$ cat config.mk
export PLATFORM = ihp-sg13g2
export DESIGN_NAME = damage_accumulator_flat
export DESIGN_NICKNAME = d
export VERILOG_FILES = /design/src/rtl/damage_accumulator_if.sv /design/src/rtl/damage_accumulator.sv /design/src/flat_wrapper.sv
export SDC_FILE = /design/constraint.sdc
export NUM_CORES = 1
export LEC_CHECK = 0
export ABC_AREA = 1
export BUFFER_PORTS_ARGS = -buffer_cell sg13g2_buf_2
export CORE_ASPECT_RATIO = 0.6
export CORE_UTILIZATION = 25
export CTS_BUF_LIST = sg13g2_buf_8
export DETAILED_ROUTE_END_ITERATION = 10
export PLACE_DENSITY_LB_ADDON = 0.25
export SYNTH_ARGS = -nofsm -noshare
export SYNTH_HDL_FRONTEND = slang
export SYNTH_SLANG_ARGS = --single-unit
$ cat constraint.sdc
create_clock -name clk -period 2.7 [get_ports clk]
set_clock_uncertainty 0.1 [all_clocks]
set_input_delay 0.135 -clock clk [delete_from_list [all_inputs] [get_ports clk]]
set_output_delay 0.135 -clock clk [all_outputs]
set_load 0.02 [all_outputs]
$ cat src/rtl/damage_accumulator_if.sv
// rtl/damage_accumulator_if.sv - request/snapshot inputs and result outputs of damage_accumulator
interface damage_accumulator_if #(
   parameter int N_BULLETS = 8,
   parameter int DMG_W     = 8
);
   localparam int IDX_W = (N_BULLETS > 1) ? $clog2(N_BULLETS) : 1;

   logic                   start;
   logic [N_BULLETS-1:0]   collide;
   logic [3*N_BULLETS-1:0] color;
   logic                   is_move;
   logic [DMG_W-1:0]       damage;
   logic                   complete;
   logic                   busy;
   logic [IDX_W-1:0]       index;

   modport master (
      output start, collide, color, is_move,
      input  damage, complete, busy, index
   );

   modport slave (
      input  start, collide, color, is_move,
      output damage, complete, busy, index
   );
endinterface

$ cat src/rtl/damage_accumulator.sv
// rtl/damage_accumulator.sv - snapshot-and-scan bullet damage accumulator with saturating total
// Optional i-frame suppression is compiled in with INVINCIBILITY_EN.
module damage_accumulator #(
   parameter int N_BULLETS = 8,
   parameter int DMG_W     = 8,
   parameter int DMG_WHITE = 4,
   parameter int DMG_COLOR = 8
`ifdef INVINCIBILITY_EN
   ,parameter int IFRAMES  = 60
`endif
) (
   input  logic                clk,
   input  logic                reset,
   damage_accumulator_if.slave bus
);
   localparam int               IDX_W     = (N_BULLETS > 1) ? $clog2(N_BULLETS) : 1;
   localparam logic [IDX_W-1:0] LAST_IDX  = IDX_W'(N_BULLETS - 1);
   localparam logic [DMG_W:0]   ADD_WHITE = (DMG_W+1)'(DMG_WHITE);
   localparam logic [DMG_W:0]   ADD_COLOR = (DMG_W+1)'(DMG_COLOR);

   typedef enum logic [1:0] {
      S_IDLE = 2'd0,
      S_SCAN = 2'd1,
      S_DONE = 2'd2
   } state_t;

   state_t                 r_state;
   state_t                 w_state_next;

   logic [N_BULLETS-1:0]   r_collide;
   logic [3*N_BULLETS-1:0] r_color;
   logic                   r_is_move;
   logic [IDX_W-1:0]       r_index;
   logic [DMG_W-1:0]       r_acc;
   logic [DMG_W-1:0]       r_damage;
   logic                   r_complete;
   logic                   r_busy;

   logic                   w_accept;
   logic                   w_last;
   logic [2:0]             w_ch_color;
   logic                   w_ch_collide;
   logic [DMG_W:0]         w_add;
   logic [DMG_W:0]         w_sum;
   logic [DMG_W-1:0]       w_acc_next;

`ifdef INVINCIBILITY_EN
   localparam int          IF_W = (IFRAMES > 0) ? $clog2(IFRAMES + 1) : 1;
   logic [IF_W-1:0]        r_iframes;
   logic                   r_shield;
`endif

   assign w_accept = (r_state == S_IDLE) && bus.start;
   assign w_last   = (r_index == LAST_IDX);

   always_ff @(posedge clk or posedge reset) begin
      if (reset) r_state <= S_IDLE;
      else       r_state <= w_state_next;
   end

   always_comb begin
      w_state_next = r_state;
      case (r_state)
         S_IDLE:  if (bus.start) w_state_next = S_SCAN;
         S_SCAN:  if (w_last)    w_state_next = S_DONE;
         S_DONE:  w_state_next = S_IDLE;
         default: w_state_next = S_IDLE;
      endcase
   end

   // Hit rule is applied to the snapshot only; live inputs are ignored once a pass starts.
   always_comb begin
      w_ch_color   = r_color[int'(r_index)*3 +: 3];
      w_ch_collide = r_collide[r_index];
      w_add        = '0;
      if (w_ch_collide) begin
         case (w_ch_color)
            3'b001:  w_add = ADD_WHITE;
            3'b010:  w_add = r_is_move ? ADD_COLOR : '0;
            3'b100:  w_add = r_is_move ? '0 : ADD_COLOR;
            default: w_add = '0;
         endcase
      end
      w_sum      = {1'b0, r_acc} + w_add;
      w_acc_next = w_sum[DMG_W] ? '1 : w_sum[DMG_W-1:0];
   end

   always_ff @(posedge clk or posedge reset) begin
      if (reset) begin
         r_collide  <= '0;
         r_color    <= '0;
         r_is_move  <= 1'b0;
         r_index    <= '0;
         r_acc      <= '0;
         r_damage   <= '0;
         r_complete <= 1'b0;
         r_busy     <= 1'b0;
`ifdef INVINCIBILITY_EN
         r_iframes  <= '0;
         r_shield   <= 1'b0;
`endif
      end else begin
         r_complete <= 1'b0;
         case (r_state)
            S_IDLE: begin
               if (w_accept) begin
                  r_collide <= bus.collide;
                  r_color   <= bus.color;
                  r_is_move <= bus.is_move;
                  r_acc     <= '0;
                  r_index   <= '0;
                  r_busy    <= 1'b1;
`ifdef INVINCIBILITY_EN
                  // Shield is decided by the count seen at accept, before it ticks down.
                  r_shield  <= (r_iframes != '0);
                  if (r_iframes != '0) r_iframes <= r_iframes - 1'b1;
`endif
               end
            end
            S_SCAN: begin
               r_acc   <= w_acc_next;
               r_index <= w_last ? '0 : r_index + 1'b1;
            end
            S_DONE: begin
               r_complete <= 1'b1;
               r_busy     <= 1'b0;
`ifdef INVINCIBILITY_EN
               r_damage   <= r_shield ? '0 : r_acc;
               if (!r_shield && (r_acc != '0)) r_iframes <= IF_W'(IFRAMES);
`else
               r_damage   <= r_acc;
`endif
            end
            default: r_busy <= 1'b0;
         endcase
      end
   end

   assign bus.damage   = r_damage;
   assign bus.complete = r_complete;
   assign bus.busy     = r_busy;
   assign bus.index    = r_index;
endmodule
$ cat src/flat_wrapper.sv
// flat-port wrapper written by rule: the top's interface ports become plain ports
module damage_accumulator_flat 
#(
   parameter int N_BULLETS = 8,
   parameter int DMG_W     = 8,
   parameter int DMG_WHITE = 4,
   parameter int DMG_COLOR = 8

)
  (clk, reset, bus_start, bus_collide, bus_color, bus_is_move, bus_damage, bus_complete, bus_busy, bus_index);
  damage_accumulator_if #(.N_BULLETS(N_BULLETS), .DMG_W(DMG_W)) bus_i ();
  input  logic clk;
  input  logic reset;
  input wire logic [$bits(bus_i.start)-1:0] bus_start;
  input wire logic [$bits(bus_i.collide)-1:0] bus_collide;
  input wire logic [$bits(bus_i.color)-1:0] bus_color;
  input wire logic [$bits(bus_i.is_move)-1:0] bus_is_move;
  output wire logic [$bits(bus_i.damage)-1:0] bus_damage;
  output wire logic [$bits(bus_i.complete)-1:0] bus_complete;
  output wire logic [$bits(bus_i.busy)-1:0] bus_busy;
  output wire logic [$bits(bus_i.index)-1:0] bus_index;
  assign bus_i.start = bus_start;
  assign bus_i.collide = bus_collide;
  assign bus_i.color = bus_color;
  assign bus_i.is_move = bus_is_move;
  assign bus_damage = bus_i.damage;
  assign bus_complete = bus_i.complete;
  assign bus_busy = bus_i.busy;
  assign bus_index = bus_i.index;
  damage_accumulator #(.N_BULLETS(N_BULLETS), .DMG_W(DMG_W), .DMG_WHITE(DMG_WHITE), .DMG_COLOR(DMG_COLOR)) u_core (.clk(clk), .reset(reset), .bus(bus_i));
endmodule
# [Word level (Yosys, flattened, before mapping)]
# Index checks and enable logic that the tools add are counted.
[totals] word_cells=49 regBits=56 rom_bits=0 mem_count=0 latch_bits=0 inputBits=36 ramBits=0 out_inout_bits=13
[classes] n_mul=1 magnitude_cmp=1 div_mod_pow=0 n_mux=18 bitwise_logic=1 n_eq_ne=9 addsub=2 shifts=1 n_reduce_logical=7
[ops] operator="indexed part select 24 x 32 -> 3 bit" count=1
[ops] operator="case mux 9 bit (3 select lines)" count=1
[ops] operator="2-to-1 mux 8 bit" count=2
[ops] operator="case mux 8 bit (2 select lines)" count=1
[ops] operator="adder 8 x 9 -> 9 bit" count=1
[ops] operator="2-to-1 mux 9 bit" count=1
[ops] operator="2-to-1 mux 4 bit" count=2
[ops] operator="AND reduction 2 bit" count=4
[ops] operator="== test 3 bit, second input constant" count=2
[ops] operator="2-to-1 mux 3 bit" count=2
[ops] operator="case mux 3 bit (2 select lines)" count=1
[ops] operator="multiplier 3 x 2 -> 5 bit, second input constant" count=1
[ops] operator="less-than comparator 3 x 4 -> 1 bit, second input constant" count=1
[ops] operator="2-to-1 mux 2 bit" count=2
[ops] operator="inequality test 2 x 1 -> 1 bit, second input constant" count=2
[ops] operator="case mux 2 bit (2 select lines)" count=1
[ops] operator="adder 3 x 1 -> 3 bit, second input constant" count=1
[ops] operator="binary-select mux 1 bit (select 3 bit)" count=1
[ops] operator="== test 3 x 1 -> 1 bit, second input constant" count=1
[ops] operator="== test 3 x 2 -> 1 bit, second input constant" count=1
[ops] operator="2-to-1 mux 1 bit" count=3
[ops] operator="== test 2 x 1 -> 1 bit, second input constant" count=1
[ops] operator="== test 2 bit, second input constant" count=1
[ops] operator="zero test 2 bit" count=1
[ops] operator="5 further kinds" count=5

# [Longest topological paths before layout]
# Gate-level depths: netlist of run 1.
[depth] depth_word=8 ltp_mapped=17 ltp_nobuf=16

# [Worst setup path after synthesis of run 1]
# No wires, ideal clock.
[synth_path] path_kind="reg2reg" start="reg u_core.r_index[0], in the netlist u_core.bus.index[0]" end="reg u_core.r_acc[5]" path_buffers=1 path_stages_with_launch=13 setup_ns=0.125 path_slack_ns=1.089 period_less_slack_ns=1.611 arrival_time_ns=1.385 required_ns=2.475 path_cell_list="dfrbpq_1 > buf_8 > nor2_2 > a21oi_2 > nor2b_1 > nor2_2 > nor2_2 > nand2_2 > nor2_2 > a21oi_2 > nor3_2 > nand3_1 > nand3_1"
[synth_via] elab_chain_cells=8 elab_cells_between_ends=12 classes_between="add/sub (1); mul (1); eq/ne (3); shift (1); mux (6)"
[synth_lines] item="start, declared" line_no="damage_accumulator.sv:33" text="logic [IDX_W-1:0] r_index;"
[synth_lines] item="start signal, assigned" line_no="damage_accumulator.sv:122" text="r_index <= w_last ? '0 : r_index + 1'b1;"
[synth_lines] item="multiplier 3 x 2 -> 5 bit" line_no="damage_accumulator.sv:73" text="w_ch_color = r_color[int'(r_index)*3 +: 3];"
[synth_lines] item="indexed part select 24 x 32 -> 3 bit" line_no="damage_accumulator.sv:73"
[synth_lines] item="== test 3 bit, or another cell as far along" line_no="damage_accumulator.sv:77" text="case (w_ch_color)"
[synth_lines] item="case mux 9 bit (3 select lines)" line_no="damage_accumulator.sv:77"
[synth_lines] item="2-to-1 mux 9 bit *" line_no="damage_accumulator.sv:76" text="if (w_ch_collide) begin"
[synth_lines] item="adder 8 x 9 -> 9 bit *" line_no="damage_accumulator.sv:84" text="w_sum = {1'b0, r_acc} + w_add;"
[synth_lines] item="2-to-1 mux 8 bit *" line_no="damage_accumulator.sv:85" text="w_acc_next = w_sum[DMG_W] ? '1 : w_sum[DMG_W-1:0];"
[synth_lines] item="case mux 8 bit (2 select lines) *" line_no="damage_accumulator.sv:104" text="case (r_state)"
[synth_lines] item="end signal, assigned" line_no="damage_accumulator.sv:121" text="r_acc <= w_acc_next;"
[synth_lines] item="end, declared" line_no="damage_accumulator.sv:34" text="logic [DMG_W-1:0] r_acc;"
# Mark *: on every way between the ends. The rest lies on a longest branch, timed or not. The select of a mux whose other input is x is not followed.
# A chain may end at the register's enable or synchronous reset.

# [Worst setup path after layout of run 1]
[layout_path] start="reg u_core.r_index[1], in the netlist u_core.bus.index[1]" end="reg u_core.r_acc[5]"
# The elaborated chain is that of the path after synthesis.

==> impl_metrics.toml, run 1 <==
[flow_run]
cap_violations = 0

[hold_path]
hold_class = "in -> reg"

[pwr]
p_total_mw = 3.25
ir_drop_mv = 9.41
leakage_nw = 875
power.density_nw_per_um2 = 588

[cells_and_area]
post-route-util_pct = 29.0
n_fill_cell = 1285
final_cell_mix = "dfrbpq_1, buf_2, nand2_1"
area_delta_synth_final_pct = 12.8
drive_above_1_share_pct = 23.4
final_common_cell = "dfrbpq_1"
layout.nets = 382
finalNonFillerCells = 346
diodes = 0

[sta]
setup_slack_ps = 686
finalHoldViolCount = 0
worstMarginPinSlew_ps = 337
fin_crit_sh_pct = 74.6
setup_tns_ps = 0
fmax_mhz = 497
slew_viol_final = 0
drv_fanout = 0
setup-violations-final = 0
slew_headroom_pct = 86.6
grt_setup_unrepaired = "false"
period_minus_slack_ps = 2010

[logic_synthesis]
synthDistinctLibCells = 24
netlist.area_leader.share_pct = 54.0
avgSynthCellArea_um2 = 17.9
synth.net_count = 310
ys_warn_count = 1
synth-seq-cells = 54
synth_area_um2 = 4900
synth_area_leaders = "dfrbpq_1, mux2_1, nand2_1"
synthCells = 274
ys_seq_area_share_pct = 54.0
synth_top_area_cell = "dfrbpq_1"

[floorplanning]
die_y_um = 143
row_count = 28
fp.dieW_um = 216
coreArea_um2 = 19100
start_util_pct = 25.7
fp.dieArea_um2 = 31000
io_pins = 49
nWellTaps = 0

[drt]
routed-wl-metal3_mm = 5.17
vias_per_cell = 5.59
final_antenna_net_count = 0
first_pass_iters = 4
routed_wl_mm = 9.14
wl_metal4_um = 7
wl_per_cell_um = 26.4
route.vias.total = 1934
drt_iter0_drc = 70
metal2_length_mm = 3.96
drc = 0

[setup_path]
crit_type = "reg -> reg"
end_kind = "flip-flop"
arrival_ps = 1970
critPathLaunchType = "flip-flop"
worstPathMaxFanout = 8
crit_required_ps = 2650

[placement]
portBuffers = 48
hpwlAfterDp_mm = 7.44
place_congestion = 0.489
dp.cells = 335
post-place-ws_ps = 696

[grt]
grt_pass1_wl_mm = 14.2
grt_pass1_vias = 2233
grt_max_degree = 9
track_usage_pct = 4.16
grt_overflow_total = 0
antenna_found_initial = 0

[clock_network]
cts_buffer_depth = 2
hold_buffers = 0
cts.repair.resized = 0
postCtsSetupBuffers = 0
cts_made_buffers = 9
clkTransAtPathRegs_ps = 30
cts.sinks = 54
clk_latency_ps = 180
cts_root_buffer = "buf_8"
cts_tree = "built"
htree_levels = 3

[run_status]
status = "completed"
[state kept, by name (all words and copies together), names as in the netlist]
| signal | cells |
|---|---|
| u_core.r_state | 2 |
| u_core.bus.index | 3 |
| u_core.r_color | 24 |
| u_core.r_collide | 8 |
| u_core.bus.complete | 1 |
| u_core.r_acc | 7 |
| u_core.bus.damage | 7 |
| u_core.bus.busy | 1 |
| u_core.r_is_move | 1 |
[synthesized netlist by cell type]
cell and number:
a21oi_1 10, buf_1 7, a21o_1 1, nor2_1 23, a21oi_2 3, nor2b_2 3, mux2_1 29, buf_16 2
o21ai_1 10, buf_8 3, inv_1 17, nor3_1 4, nand3_1 26, nand2_2 2, nor3_2 1, inv_2 1
nand2b_1 9, nor2_2 12, nor2b_1 10, nand3b_1 2, a22oi_1 1, dfrbpq_1 54, inv_4 2, nand2_1 42
[area by class of cell]
cell class / instances / area [um2] / share of cell area (%)
clock inverter: 2 / 10.9 / 0.197
timing repair buffer: 73 / 617 / 11.2
multi-input combinational: 188 / 1920 / 34.8
clock buffer: 9 / 212 / 3.84
inverter: 20 / 122 / 2.20
sequential: 54 / 2650 / 47.8
[stage by stage]
stage	hold WS, ps	cell area (um2)
after floorplan	134	4900
after detailed placement	193	5310
after CTS	15.8	5530
after global routing	17.7	5530
final	27.2	5530
after global placement	193	5310
[cell families (layout without fill, tap and decap cells)]
family | Yosys count | in the layout | synth area share [%]
and+or+nand+nor | 134 | 134 | 23.4
DFF | 54 | 54 | 54.0
buffers and inverters | 32 | 104 | 6.81
muxes | 29 | 29 | 10.7
AOI/OAI and AO/OA | 25 | 25 | 5.07
[where the power goes]
| part | switching [mW] | internal (mW) | total [mW] |
|---|---|---|---|
| clock network | 0.191 | 0.248 | 0.439 |
| logic | 0.562 | 0.527 | 1.09 |
| registers | 0.144 | 1.58 | 1.72 |
| total | 0.897 | 2.35 | 3.25 |
[worst max-delay path: stages, from the launching register on]
cell and delay, ps:
dfrbpq_1 210, buf_1 220, buf_1 230, nand3_1 120
nand3_1 60, nor2b_1 50, nor2_2 70, nor2b_2 120
nand2_2 60, nor2_2 100, a21oi_2 100, nor3_2 150
nand3_1 230, nand3_1 80
[worst paths after layout]
path	startpoint	to	slack, ps	cells past startpoint
hold reg to reg	u_core.bus.damage[7]	u_core.bus.damage[7]	200	2
hold / removal	bus_collide[4]	u_core.r_collide[4]	30	3
setup reg to reg	u_core.bus.index[1]	u_core.r_acc[5]	690	13
max in group asynchronous	reset	u_core.bus.index[0]	1640	5
min in group asynchronous	reset	u_core.r_collide[0]	110	2
setup / recovery	u_core.bus.index[1]	u_core.r_acc[5]	690	13
[routing by layer]
layer	global-route usage [%]	share of wire, %	vias to the layer above
Metal4	0	0.077	0
Metal3	8.64	57	6
Metal2	7.80	43	844
Metal1	-	-	1084
Metal5	0	0	-
No activity file was read; power rests on OpenSTA's default activity.
==> run 2: changes to the inputs <==
==> constraint.sdc (replaced) <==
create_clock -name clk -period 1.79 [get_ports clk]
set_clock_uncertainty 0.1 [all_clocks]
set_input_delay 0.0895 -clock clk [delete_from_list [all_inputs] [get_ports clk]]
set_output_delay 0.0895 -clock clk [all_outputs]
set_load 0.02 [all_outputs]
==> run 2 against run 1 <==
  * Global-route usage grew 0.27 points
  * Core utilization grew 3.2 points
  * Largest power group unchanged
  * Combinational power grew 65%
  * Clock power grew 51%
  * Register-to-register slack lost 580 ps
==> impl_metrics.toml, run 2 (same netlist as run 1, synthesis figures left out) <==
[drt]
route.vias.total = 2128
first_pass_iters = 4
vias_per_cell = 5.53
final_antenna_net_count = 0
wl_per_cell_um = 25.4
routed_wl_mm = 9.77
drc = 0
drt_iter0_drc = 102

[pwr]
ir_drop_mv = 10.8
leakage_nw = 848
power.density_nw_per_um2 = 822

[cells_and_area]
regMostFlops = "u_core.r_color"
layout_top_registers = "u_core.r_color (24), u_core.r_collide (8)"
final_cell_mix = "dfrbpq_1, buf_2, nand2_1"
finalNonFillerCells = 385
largest_reg_flops = 24
diodes = 0
layout.nets = 421
area_delta_synth_final_pct = 25.5
final_common_cell = "dfrbpq_1"
drive_above_1_share_pct = 24.2

[setup_path]
end_kind = "flip-flop"
rr_endpoint = "u_core.r_acc[6]"
crit_type = "reg -> reg"
worstPathMaxFanout = 8
r2r-start = "u_core.bus.index[1]"
reg2reg_slack_ps = 110
arrival_ps = 1640
r2r_cells = 17
crit_required_ps = 1750
startpoint = "u_core.bus.index[1]"
critPathLaunchType = "flip-flop"

[clock_network]
cts.sinks = 54
clk_latency_ps = 180
cts_made_buffers = 9
clkTransAtPathRegs_ps = 30
cts_root_buffer = "buf_8"
htree_levels = 3
cts_buffer_depth = 2
cts_tree = "built"

[hold_path]
min_to = "u_core.r_color[16]"
hold_class = "in -> reg"
hold_start = "bus_color[16]"
hold_path_depth = 2

[sta]
slew_viol_final = 0
drv_fanout = 0
slew_headroom_pct = 88.0
finalHoldViolCount = 0
fin_crit_sh_pct = 93.8
period_minus_slack_ps = 1680
setup-violations-final = 0
fmax_mhz = 596
worstMarginPinSlew_ps = 302
grt_setup_unrepaired = "true"
holdWs_ps = 12.1

[floorplanning]
die_y_um = 143
start_util_pct = 25.7
io_pins = 49
fp.dieW_um = 216
row_count = 28
coreArea_um2 = 19100
fp.dieArea_um2 = 31000
nWellTaps = 0

[grt]
grt_pass1_vias = 2388
grt_max_degree = 9
antenna_found_initial = 0
grt_pass1_wl_mm = 15.2
track_usage_pct = 4.43
grt_overflow_total = 0

[placement]
place_congestion = 0.490
dp.cells = 343
portBuffers = 48
hpwlAfterDp_mm = 7.73

[flow_run]
cap_violations = 0

[run_status]
status = "completed"
-- run 2: cell count changes in the layout (fill, tap and decap cells not counted), sizes merged --
| cell | change |
|---|---|
| buf | +9 |
| dlygate4sd3 | +30 |
-- run 2: worst max path at each step --
| stage | depth (start not counted) | to |
|---|---|---|
| final | 17 | u_core.r_acc[6] |
| after global routing | 18 | u_core.r_acc[6] |
| after CTS | 18 | u_core.r_acc[6] |
| after detailed placement | 18 | u_core.r_acc[6] |
| after global placement | 18 | u_core.r_acc[6] |
| after floorplan | 12 | u_core.r_acc[5] |
-- run 2: layout make-up --
type | instances | area [um2]
fillers | 1256 | 13000
multi-input cells | 188 | 1930
repair buffers | 112 | 1230
inverters | 20 | 122
clock inverters | 2 | 10.9
flip-flops and latches | 54 | 2650
clock buffers | 9 | 212
-- run 2: where the power goes --
part | switching, mW | internal, mW
sequential | 0.209 | 2.38
clock | 0.290 | 0.373
combinational | 0.909 | 0.889
total | 1.41 | 3.65
-- run 2: timing repair --
| item | 4_1_cts | 5_1_grt |
|---|---|---|
| setup buffers | 0 | 1 |
| endpoints found under the setup margin | 6 | 7 |
| hold buffers | 29 | 1 |
| hold endpoints to repair | 29 | 1 |
| resized for setup | 1 | 5 |
| pin swaps | 0 | 1 |
-- run 2: worst max-delay path: stages, from the launching register on --
cell	delay, ps
dfrbpq_1	200
buf_8	100
buf_4	120
nand3_1	120
nand3_1	80
nor2b_2	50
nor2_2	60
nor2_2	50
nor2_2	40
nand2_1	80
nand2_1	70
a21oi_2	80
nor3_2	110
buf_2	120
nor2b_1	50
nor2b_1	60
nand2_1	50
nand2_1	30
-- run 2: metal layers --
metal   part of all wire, %  GRT usage (%)  wire (um)  vias up
Metal3                   55           8.88       5340       17
Metal5                    0              0          0        -
Metal1                    -              -          -     1167
Metal2                   44           8.74       4340      944
Metal4                 0.95              0         93        0
-- run 2: through the flow --
stage | worst slack (ps) | power (mW) | instance area (um2) | util (%) | setup TNS (ps)
finish | 111 | 5.06 | 6150 | 32.2 | 0
global route | -37.0 | 5.39 | 6150 | 32.2 | -37.0
CTS | 20.3 | 5.09 | 6100 | 31.9 | 0
detailed placement | -33.9 | 4.37 | 5400 | 28.3 | -52.4
global placement | 9.81 | 4.36 | 5400 | 28.3 | 0
floorplan | 179 | 3.97 | 4900 | - | 0
==> run 3: changes to the inputs <==
--- a/config.mk
+++ b/config.mk
@@ -11,6 +11,7 @@
 export CORE_UTILIZATION = 25
 export CTS_BUF_LIST = sg13g2_buf_8
 export DETAILED_ROUTE_END_ITERATION = 10
+export GPL_TIMING_DRIVEN = 0
 export PLACE_DENSITY_LB_ADDON = 0.25
 export SYNTH_ARGS = -nofsm -noshare
 export SYNTH_HDL_FRONTEND = slang
==> constraint.sdc (replaced) <==
create_clock -name clk -period 1.6 [get_ports clk]
set_clock_uncertainty 0.1 [all_clocks]
set_input_delay 0.08 -clock clk [delete_from_list [all_inputs] [get_ports clk]]
set_output_delay 0.08 -clock clk [all_outputs]
set_load 0.02 [all_outputs]
==> run 3 against run 2 <==
  * The run now ends with negative setup slack unresolved
  * Non-clock buffer count increased by 24
  * Sequential power is 12% higher
  * Cell area grew 7.6%
  * Via count up 4.7%
  * Core utilization rose by 2.5 points
==> impl_metrics.toml, run 3 (same netlist as run 1, synthesis figures left out) <==
[setup_path]
r2r_cells = 15
end_kind = "flip-flop"
max_stage_delay_ps = 240
rr_endpoint = "u_core.r_acc[0]"
crit_type = "reg -> reg"
reg2reg_slack_ps = -110
worstPathMaxFanout = 8
arrival_ps = 1660
r2r-start = "u_core.bus.index[0]"
slowest_stage = "dfrbpq_2"
critPathLaunchType = "flip-flop"
crit_required_ps = 1550
crit_chain = "inv_4, buf_8, buf_16, nand2_2, nand3_1, nor2b_2, nor2_2, nor2b_2, nand2_2, nor2_2, a21oi_2, nor3_2, nand3_1, buf_2, o21ai_1"

[pwr]
ir_drop_mv = 14.3
power.density_nw_per_um2 = 925
leakage_nw = 826

[cells_and_area]
layout_top_registers = "u_core.r_color (24), u_core.r_collide (8)"
area_delta_synth_final_pct = 35.0
n_fill_cell = 1242
diodes = 0
final_cell_mix = "buf_2, dfrbpq_1, buf_1"
drive_above_1_share_pct = 26.6
regMostFlops = "u_core.r_color"
layout.nets = 445
final_common_cell = "buf_2"
largest_reg_flops = 24

[sta]
period_minus_slack_ps = 1710
drv_fanout = 0
fin_crit_sh_pct = 107
setup_slack_ps = -113
setup_tns_ps = -604
holdWs_ps = 128
grt_setup_unrepaired = "true"
finalHoldViolCount = 0
setup-violations-final = 7
slew_headroom_pct = 88.8
worstMarginPinSlew_ps = 282
slew_viol_final = 0
fmax_mhz = 584

[hold_path]
hold_class = "in -> reg"
min_to = "u_core.r_acc[5]"
hold_path_depth = 5
hold_start = "bus_start"

[run_status]
violations = "negative setup slack"
status = "complete, but fails checks"

[clock_network]
clk_latency_ps = 180
htree_levels = 3
cts_root_buffer = "buf_8"
cts_tree = "built"
cts_buffer_depth = 2
cts_made_buffers = 9
clkTransAtPathRegs_ps = 30
cts.sinks = 54

[drt]
metal2_length_mm = 4.79
route.vias.total = 2227
wl_metal4_um = 52
wl_per_cell_um = 25.5
vias_per_cell = 5.38
drt_iter0_drc = 43
routed-wl-metal3_mm = 5.70
routed_wl_mm = 10.5
top_layer = "Metal4"
drc = 0
first_pass_iters = 4
final_antenna_net_count = 0

[floorplanning]
fp.dieW_um = 216
fp.dieArea_um2 = 31000
nWellTaps = 0
row_count = 28
die_y_um = 143
io_pins = 49
start_util_pct = 25.7
coreArea_um2 = 19100

[grt]
track_usage_pct = 4.74
antenna_found_initial = 0
grt_overflow_total = 0
grt_pass1_wl_mm = 16.3
grt_pass1_vias = 2500
grt_max_degree = 9

[flow_run]
cap_violations = 0

[placement]
portBuffers = 48
place_congestion = 0.489
hpwlAfterDp_mm = 8.04
run 3: worst max path at each step:
stage	startpoint	to	slack, ps	depth (start not counted)
after floorplan	u_core.bus.index[1]	u_core.r_acc[5]	30	13
after global placement	reset	u_core.bus.damage[2]	-230	2
after detailed placement	u_core.bus.index[1]	u_core.r_acc[5]	-740	16
after CTS	u_core.bus.index[0]	u_core.r_acc[0]	-100	15
after global routing	u_core.bus.index[0]	u_core.r_acc[0]	-260	17
final	u_core.bus.index[0]	u_core.r_acc[0]	-110	15
run 3: critical path: cells and delay by family, from the launching register on:
family	cells	cell delay, ps
AOI/OAI and AO/OA	2	120
buffers and inverters	4	310
DFF	1	240
and+or+nand+nor	9	790
run 3: timing repair:
item / in CTS / in global routing
hold endpoints to repair: 33 / 0
setup buffers: 19 / 4
setup endpoints to repair: 31 / 31
hold buffers: 33 / 0
gates resized for setup: 29 / 8
pin swaps: 10 / 5
run 3: final cells by class:
type | count | area [um2] | area share [%]
clock buffers | 9 | 212 | 3.21
repair buffers | 125 | 1460 | 22.1
flip-flops and latches | 54 | 2650 | 40.0
inverters | 20 | 122 | 1.84
multi-input cells | 188 | 1970 | 29.7
plain buffers | 11 | 167 | 2.52
clock inverters | 7 | 38.1 | 0.576
run 3: metal layers:
layer,vias up,track usage (%)
Metal4,0,0
Metal5,-,0
Metal3,16,9.36
Metal1,1223,-
Metal2,988,9.54
run 3: report_power, final:
| part | total, mW | internal [mW] | switching [mW] |
|---|---|---|---|
| logic | 2.44 | 1.31 | 1.13 |
| registers | 2.91 | 2.67 | 0.234 |
| clock network | 0.777 | 0.428 | 0.348 |
run 3: through the flow:
step	utilization, %	power [mW]	cell area, um2	instances	setup WS [ps]
after CTS	34.3	6.11	6550	410	-100
after detailed placement	28.8	5.04	5490	343	-738
final	34.7	6.12	6620	414	-113
after global placement	28.0	4.96	5340	322	-232
after floorplan	-	4.44	4900	274	25.2
after global routing	34.7	6.50	6620	414	-260
